`config.mk`:
```
export PLATFORM = asap7
export DESIGN_NAME = fifo_param_flat
export DESIGN_NICKNAME = d
export VERILOG_FILES = /design/src/rtl/fifo_param_pkg.sv /design/src/rtl/fifo_param_if.sv /design/src/rtl/fifo_mem.sv /design/src/rtl/fifo_param.sv /design/src/flat_wrapper.sv
export SDC_FILE = /design/constraint.sdc
export NUM_CORES = 1
export LEC_CHECK = 0
export BUFFER_PORTS_ARGS = -buffer_cell BUFx2_ASAP7_75t_R
export CAP_MARGIN = 20
export CORE_MARGIN = 2
export CORE_UTILIZATION = 50
export CORNER = TC
export CTS_BUF_LIST = BUFx8_ASAP7_75t_R
export DETAILED_ROUTE_END_ITERATION = 16
export GPL_TIMING_DRIVEN = 0
export PLACE_DENSITY = 0.79
export SLEW_MARGIN = 0
export SYNTH_ARGS = -nofsm -noshare
export SYNTH_HDL_FRONTEND = slang
export SYNTH_HIERARCHICAL = 1
export SYNTH_MINIMUM_KEEP_SIZE = 0
export SYNTH_SLANG_ARGS = --single-unit
```
`constraint.sdc`:
```
# times in ps, capacitances in fF
create_clock -name clk -period 490 [get_ports clk]
set_clock_uncertainty 10 [all_clocks]
set_input_delay 98 -clock clk [delete_from_list [all_inputs] [get_ports clk]]
set_output_delay 98 -clock clk [all_outputs]
set_load 10 [all_outputs]
```
`src/rtl/fifo_param_pkg.sv`:
```
// rtl/fifo_param_pkg.sv - shared defaults and sizing helper for the parametrised FIFO
package fifo_param_pkg;

  localparam int DEFAULT_WIDTH = 12;
  localparam int DEFAULT_DEPTH = 8;

  // Ceiling log2, usable in parameter context.
  function automatic int clog2(input int n);
    int r;
    r = 0;
    while ((1 << r) < n) r = r + 1;
    return r;
  endfunction

endpackage

```
`src/rtl/fifo_param_if.sv`:
```
// rtl/fifo_param_if.sv - producer/consumer and status bundle of the parametrised FIFO
interface fifo_param_if
  import fifo_param_pkg::*;
#(
  parameter int WIDTH = DEFAULT_WIDTH,
  parameter int DEPTH = DEFAULT_DEPTH
);
  localparam int ADDR_W = clog2(DEPTH);

  logic              push;
  logic [WIDTH-1:0]  data_in;
  logic              pop;
  logic [ADDR_W:0]   af_thresh;
  logic [ADDR_W:0]   ae_thresh;
  logic              err_clr;
  logic [WIDTH-1:0]  data_out;
  logic              valid_out;
  logic [ADDR_W:0]   count;
  logic              full;
  logic              empty;
  logic              almost_full;
  logic              almost_empty;
  logic              overflow;
  logic              underflow;

  modport master (
    output push, data_in, pop, af_thresh, ae_thresh, err_clr,
    input  data_out, valid_out, count, full, empty,
           almost_full, almost_empty, overflow, underflow
  );

  modport slave (
    input  push, data_in, pop, af_thresh, ae_thresh, err_clr,
    output data_out, valid_out, count, full, empty,
           almost_full, almost_empty, overflow, underflow
  );

endinterface

```
`src/rtl/fifo_mem.sv`:
```
// rtl/fifo_mem.sv - simple dual-port RAM, one write port and one registered read port
module fifo_mem #(
  parameter int WIDTH  = 12,
  parameter int DEPTH  = 8,
  parameter int ADDR_W = 3
) (
  input  logic              clk,
  input  logic              reset,
  input  logic              wr_en,
  input  logic [ADDR_W-1:0] wr_addr,
  input  logic [WIDTH-1:0]  wr_data,
  input  logic              rd_en,
  input  logic [ADDR_W-1:0] rd_addr,
  output logic [WIDTH-1:0]  rd_data
);

  logic [WIDTH-1:0] mem [DEPTH];

  // Array is never cleared; stale words are unreachable once pointers reset.
  always_ff @(posedge clk) begin
    if (wr_en) mem[wr_addr] <= wr_data;
  end

  // Read-before-write on the same address returns the old word, which is
  // what a simultaneous push/pop at full occupancy needs.
  always_ff @(posedge clk) begin
    if (!reset)     rd_data <= '0;
    else if (rd_en) rd_data <= mem[rd_addr];
  end

endmodule

```
`src/rtl/fifo_param.sv`:
```
// rtl/fifo_param.sv - parametrised synchronous FIFO with thresholds, count and sticky errors
module fifo_param
  import fifo_param_pkg::*;
#(
  parameter int WIDTH = DEFAULT_WIDTH,
  parameter int DEPTH = DEFAULT_DEPTH
) (
  input  logic          clk,
  input  logic          reset,
  fifo_param_if.slave   bus
);

  localparam int ADDR_W = clog2(DEPTH);
  localparam int CNT_W  = ADDR_W + 1;

  logic [ADDR_W-1:0] wr_ptr;
  logic [ADDR_W-1:0] rd_ptr;
  logic [CNT_W-1:0]  count;
  logic              valid_out;
  logic              overflow;
  logic              underflow;
  logic              full;
  logic              empty;
  logic              push_acc;
  logic              pop_acc;

  assign full     = (count == CNT_W'(DEPTH));
  assign empty    = (count == '0);
  assign pop_acc  = bus.pop && !empty;
  // A push at full is taken only when a pop frees a slot in the same cycle.
  assign push_acc = bus.push && (!full || pop_acc);

  always_ff @(posedge clk) begin
    if (!reset) begin
      wr_ptr    <= '0;
      rd_ptr    <= '0;
      count     <= '0;
      valid_out <= 1'b0;
      overflow  <= 1'b0;
      underflow <= 1'b0;
    end else begin
      if (push_acc) wr_ptr <= wr_ptr + ADDR_W'(1);
      if (pop_acc)  rd_ptr <= rd_ptr + ADDR_W'(1);
      if (push_acc && !pop_acc)      count <= count + CNT_W'(1);
      else if (pop_acc && !push_acc) count <= count - CNT_W'(1);
      valid_out <= pop_acc;
      // A new error wins over a clear in the same cycle.
      overflow  <= (bus.push && !push_acc) || (overflow && !bus.err_clr);
      underflow <= (bus.pop && empty) || (underflow && !bus.err_clr);
    end
  end

  fifo_mem #(
    .WIDTH  (WIDTH),
    .DEPTH  (DEPTH),
    .ADDR_W (ADDR_W)
  ) u_mem (
    .clk     (clk),
    .reset   (reset),
    .wr_en   (push_acc),
    .wr_addr (wr_ptr),
    .wr_data (bus.data_in),
    .rd_en   (pop_acc),
    .rd_addr (rd_ptr),
    .rd_data (bus.data_out)
  );

  assign bus.valid_out    = valid_out;
  assign bus.count        = count;
  assign bus.full         = full;
  assign bus.empty        = empty;
  assign bus.almost_full  = (count >= bus.af_thresh);
  assign bus.almost_empty = (count <= bus.ae_thresh);
  assign bus.overflow     = overflow;
  assign bus.underflow    = underflow;

endmodule

```
`src/flat_wrapper.sv`:
```
// flat-port wrapper written by rule: the top's interface ports become plain ports
module fifo_param_flat import fifo_param_pkg::*;
#(
  parameter int WIDTH = DEFAULT_WIDTH,
  parameter int DEPTH = DEFAULT_DEPTH
)
  (clk, reset, bus_push, bus_data_in, bus_pop, bus_af_thresh, bus_ae_thresh, bus_err_clr, bus_data_out, bus_valid_out, bus_count, bus_full, bus_empty, bus_almost_full, bus_almost_empty, bus_overflow, bus_underflow);
  fifo_param_if #(.WIDTH(WIDTH), .DEPTH(DEPTH)) bus_i ();
  input  logic clk;
  input  logic reset;
  input wire logic [$bits(bus_i.push)-1:0] bus_push;
  input wire logic [$bits(bus_i.data_in)-1:0] bus_data_in;
  input wire logic [$bits(bus_i.pop)-1:0] bus_pop;
  input wire logic [$bits(bus_i.af_thresh)-1:0] bus_af_thresh;
  input wire logic [$bits(bus_i.ae_thresh)-1:0] bus_ae_thresh;
  input wire logic [$bits(bus_i.err_clr)-1:0] bus_err_clr;
  output wire logic [$bits(bus_i.data_out)-1:0] bus_data_out;
  output wire logic [$bits(bus_i.valid_out)-1:0] bus_valid_out;
  output wire logic [$bits(bus_i.count)-1:0] bus_count;
  output wire logic [$bits(bus_i.full)-1:0] bus_full;
  output wire logic [$bits(bus_i.empty)-1:0] bus_empty;
  output wire logic [$bits(bus_i.almost_full)-1:0] bus_almost_full;
  output wire logic [$bits(bus_i.almost_empty)-1:0] bus_almost_empty;
  output wire logic [$bits(bus_i.overflow)-1:0] bus_overflow;
  output wire logic [$bits(bus_i.underflow)-1:0] bus_underflow;
  assign bus_i.push = bus_push;
  assign bus_i.data_in = bus_data_in;
  assign bus_i.pop = bus_pop;
  assign bus_i.af_thresh = bus_af_thresh;
  assign bus_i.ae_thresh = bus_ae_thresh;
  assign bus_i.err_clr = bus_err_clr;
  assign bus_data_out = bus_i.data_out;
  assign bus_valid_out = bus_i.valid_out;
  assign bus_count = bus_i.count;
  assign bus_full = bus_i.full;
  assign bus_empty = bus_i.empty;
  assign bus_almost_full = bus_i.almost_full;
  assign bus_almost_empty = bus_i.almost_empty;
  assign bus_overflow = bus_i.overflow;
  assign bus_underflow = bus_i.underflow;
  fifo_param #(.WIDTH(WIDTH), .DEPTH(DEPTH)) u_core (.clk(clk), .reset(reset), .bus(bus_i));
endmodule
```
==> Word level (Yosys, flattened, before mapping) <==
Memories as Yosys holds them, arrays and structs flattened. A register that Yosys moved wholly into a read port is not among the register bits.
Index checks and enable logic that the tools add are counted.
{ "word_totals": {"regBits": 13, "ramBits": 96, "memories": 1} }
{ "op_classes": {"addsub": 4, "magnitude_cmp": 2, "eq_ne": 1, "mux": 4, "n_reduce_logical": 19} }
{ "mem_list": {"columns": ["memory", "depth", "width", "rd", "rd_clocked_by_memory_dff", "wr", "line", "text"], "rows": [
  ["u_core.u_mem.mem", 8, 12, 1, 1, 1, "fifo_mem.sv:17", "logic [WIDTH-1:0] mem [DEPTH];"]
]} }
{ "ops": {"columns": ["operator", "n"], "rows": [
  ["logical AND 1 bit", 8],
  ["two-way mux 4 bit", 2],
  ["adder 3 x 1 -> 3 bit (second input constant)", 2],
  ["zero test 1 bit", 6],
  ["adder 4 x 1 -> 4 bit (second input constant)", 1],
  ["== test 4 bit (second input constant)", 1],
  [">= comparator 4 bit", 1],
  ["<= comparator 4 bit", 1],
  ["zero test 4 bit", 1],
  ["subtractor 4 x 1 -> 4 bit (second input constant)", 1],
  ["logical OR 1 bit", 3],
  ["two-way mux 1 bit", 2],
  ["nonzero test 2 bit", 1]
]} }

==> Longest topological paths before layout <==
{ "logic_depth": {"ltp_word": 9, "depth_mapped": 11, "mapped_depth_nobuf": 9} }

==> Hierarchy <==
Netlist, hierarchy kept.
{ "modules_own_cells": {"columns": ["module", "instances", "cells_each", "area_per_inst_um2", "seq_area_each_um2"], "rows": [
  ["fifo_mem", 1, 563, 71.311, 31.493],
  ["fifo_param", 1, 94, 11.766, 3.791]
]} }

==> Worst setup path before layout <==
No wires, ideal clock.
{ "synth_timing": {"kind": "register to register", "from": "register u_core.count[1], in the netlist u_core/bus.count[1]", "to": "register u_core.count[2], in the netlist u_core/bus.count[2]", "setup_ps": 15.2, "t_arrival_ps": 347.3, "slack_ps": 117.5, "path_stages_with_launch": 12, "n_path_buf": 2, "cell_sequence": "DFFHQNx1 -> BUFx6f -> AND4x2 -> BUFx6f -> NOR2x1 -> OR2x2 -> FAx1 -> INVx1 -> OR4x1 -> OA211x2 -> XNOR2x1 -> AND2x4"} }
{ "synth_between": {"elab_chain_cells": 8, "word_cells_on_any_way": 16, "classes_between": "2 x add/sub; 1 x eq/ne; 2 x mux; 11 x reduce/logical"} }
{ "synth_rtl": {"columns": ["element", "line", "text"], "rows": [
  ["start, declared", "fifo_param.sv:18", "logic [CNT_W-1:0] count;"],
  ["start signal, assigned", "fifo_param.sv:44", "if (push_acc && !pop_acc) count <= count + CNT_W'(1);"],
  ["start signal, assigned", "fifo_param.sv:45", "else if (pop_acc && !push_acc) count <= count - CNT_W'(1);"],
  ["zero test 4 bit (*)", "fifo_param.sv:28", "assign empty = (count == '0);"],
  ["net bus_empty", "flat_wrapper.sv:21", "output wire logic [$bits(bus_i.empty)-1:0] bus_empty;"],
  ["zero test 1 bit (*)", "fifo_param.sv:29", "assign pop_acc = bus.pop && !empty;"],
  ["logical AND 1 bit (*)", "fifo_param.sv:29", null],
  ["net u_core.pop_acc", "fifo_param.sv:25", "logic pop_acc;"],
  ["logical OR 1 bit", "fifo_param.sv:31", "assign push_acc = bus.push && (!full || pop_acc);"],
  ["logical AND 1 bit", "fifo_param.sv:31", null],
  ["zero test 1 bit", "fifo_param.sv:45", null],
  ["logical AND 1 bit", "fifo_param.sv:45", null],
  ["nonzero test 2 bit (no line)", null, null]
]} }
Mark *: on every way through the listed nets, which the timed path passes. The rest lies on a longest branch. The select of a mux whose other input is x is not followed.
A chain may end at the register's enable or synchronous reset.

==> Worst setup path after layout <==
{ "layout_timing": {"from": "register u_core.count[0], in the netlist u_core/bus.count[0]", "to": "output port bus_almost_full"} }
{ "layout_between": {"elab_chain_cells": 1} }
{ "layout_rtl": {"columns": ["element", "line", "text"], "rows": [
  [">= comparator 4 bit", "fifo_param.sv:72", "assign bus.almost_full = (count >= bus.af_thresh);"],
  ["end, declared", "flat_wrapper.sv:22", "output wire logic [$bits(bus_i.almost_full)-1:0] bus_almost_full;"]
]} }
No other way between the ends.

==> impl_metrics.ini <==
[worst_setup_path]
worstSetupStartpointType = flip-flop
end_kind = output port
cp_max_fo = 8
crit_type = reg2out
cp.arrival_ps = 293
critPathRequiredTime_ps = 382

[synthesis]
async_flop_share_pct = 0
synthDominantCellAreaShare_pct = 42.5
yosysMostFrequentCell = DFFHQNx1
yosys_register_bits = 121
ys_seq_area_share_pct = 42.5
ys.warnings.count = 34
synth_common_cells = 121 x DFFHQNx1, 111 x AO21x1, 101 x NOR2x1
synthTopCellsByArea = DFFHQNx1 42%, AO21x1 12%, NOR2x1 11%, OA21x2 9.2%, NAND2x1 5.3%
syn_inst = 657
synth_area_um2 = 83.1
yosys.area.top_type = DFFHQNx1
ys.flop_type = DFFHQNx1
syn-num-nets = 683
syn_area_per_cell_um2 = 0.126
yosysUniqueCellTypes = 35

[placed_design]
dp_cells = 798
io_buffers = 47
routabilityCongestion = 0.576
dpl.hpwl_um = 1180

[die]
die_height_um = 16.9
initial_core_util_pct = 51.2
rows = 47
fp.dieArea_um2 = 285
die_w_um = 16.9
io_pins = 48
core-area_um2 = 162

[timing]
fin_crit_ps = 401
worst_pin_slew_ps = 66.5
hold_violations = 0
setup_viol = 0
max_freq_ghz = 2.49
slew_headroom_pct = 79.2
tns_ps = 0
finalCritPeriodShare_pct = 81.9
rsz0062_at_grt = no
drv_slew = 0

[global_route]
grt_pass1_wl_um = 2530
gr-total-overflow = 0
track_usage_pct = 6.83
grt_pass1_vias = 5250
grt_max_degree = 17

[route]
vias = 5493
ant_nets = 0
drt_wl_total_um = 1550
wire_per_inst_um = 1.87
detail_route.iter0.violations = 115
drc = 0
vias_per_cell = 6.62
first_pass_iters = 3

[clock_network]
htreeDepth = 4
ctsHoldBuffers = 0
post-cts-setup-buffer-count = 0
cts_max_path_buffers = 2
path_clk_slew_ps = 15
clock-sinks = 121
cts-buffers-inserted = 17
clk_latency_ps = 63
ctsResizeCount = 0
tritoncts = built
clock-root-buffer = BUFx8

[power]
leakagePower_nw = 82.6
p_per_area_nw_per_um2 = 13800
peakVddDrop_mv = 3.19

[run_status]
run_status = complete, no violations

[layout]
layout.cells.non_filler = 830
syn_to_final_growth_pct = 12.9
drive_gt1_share_pct = 33.7
nNetsFinal = 749
n_antenna_cell = 0
final_core_util_pct = 57.8

[min_path]
hold_class = in2reg

[run]
cap_violations = 0
==> worst max-delay path, stage by stage (launching register included) <==
cell      delay, ps
DFFHQNx1         52
BUFx6f           24
AND2x2           22
MAJx3            31
MAJx2            28
MAJx2            27
INVx1             8
BUFx2            36
==> path summary, 6_finish.rpt <==
kind	start	to	slack, ps	cells after the start
worst min-delay path	bus_err_clr	u_core/bus.underflow$_SDFF_PN0_	54	3
worst min register to register	u_core/u_mem/mem[0][8]$_DFFE_PP_	u_core/u_mem/mem[0][8]$_DFFE_PP_	58	2
worst max-delay path	u_core/bus.count[0]$_SDFFE_PN0P_	bus_almost_full	89	7
worst max register to register	u_core/bus.count[3]$_SDFFE_PN0P_	u_core/bus.count[2]$_SDFFE_PN0P_	112	10
==> per-layer routing <==
metal / GRT usage [%] / vias up / wire length [um]
M2: 15.8 / 2918 / 636
M1: - / 2266 / -
M6: 0 / 0 / 0
M3: 13.1 / 258 / 718
M5: 2.51 / 2 / 55
M4: 1.87 / 49 / 138
M7: 0 / - / 0
==> per-stage QoR <==
stage	setup WS [ps]	power (W)	hold slack [ps]	cell area, um2
floorplan	118	0.000963	56.1	83.1
global placement	98.9	0.00103	57.5	89.2
detailed placement	94.8	0.00104	57.3	89.2
CTS	87.5	0.00129	53.0	93.8
global route	80.6	0.00133	50.9	93.8
finish	88.6	0.00129	54.1	93.8
==> cells by family (layout without fill, tap and decap cells) <==
family	after synthesis	count (layout)	synth area share (%)
AOI/OAI and AO/OA	203	203	24.3
and+or+nand+nor	186	186	20.1
buffers and inverters	133	212	10.6
DFF	121	121	42.5
adders and majority gates	7	7	1.23
xor gates and xnor gates	7	7	1.37
==> cell type report <==
cell class	instances	area, um2
clock inverters	14	1.40
clock buffers	18	3.15
inverters	86	3.82
repair buffers	47	3.43
flip-flops and latches	121	35.3
fillers	855	68.6
multi-input cells	403	39.0
plain buffers	47	4.96
well taps	94	2.74
==> registers in the layout (all words and copies together), names as in the netlist <==
register and count:
u_core/wr_ptr 3, u_core/u_mem/rd_data 12, u_core/rd_ptr 3, u_core/bus.valid_out 1, u_core/bus.overflow 1, u_core/u_mem/mem 96
u_core/bus.count 4, u_core/bus.underflow 1
==> power by group <==
part           total [W]  switching, W  internal, W  leakage (nW)
combinational   0.000555      0.000277     0.000278          49.8
sequential      0.000473     0.0000507     0.000422          27.1
clock           0.000262      0.000125     0.000137          5.67
total            0.00129      0.000453     0.000837          82.6
==> cells in the final DEF (no fill, tap or decap), types with 6 or more instances in the layout <==
cell type  instances
AO21x1           111
BUFx3              8
OA21x2            75
BUFx2             67
NOR2x1           101
INVx1             82
INVx2              6
DFFHQNx1         121
BUFx8             18
AND2x2            10
NAND2x1           50
BUFx6f            15
AO222x2           12
Power figures use the tool's default switching activity.
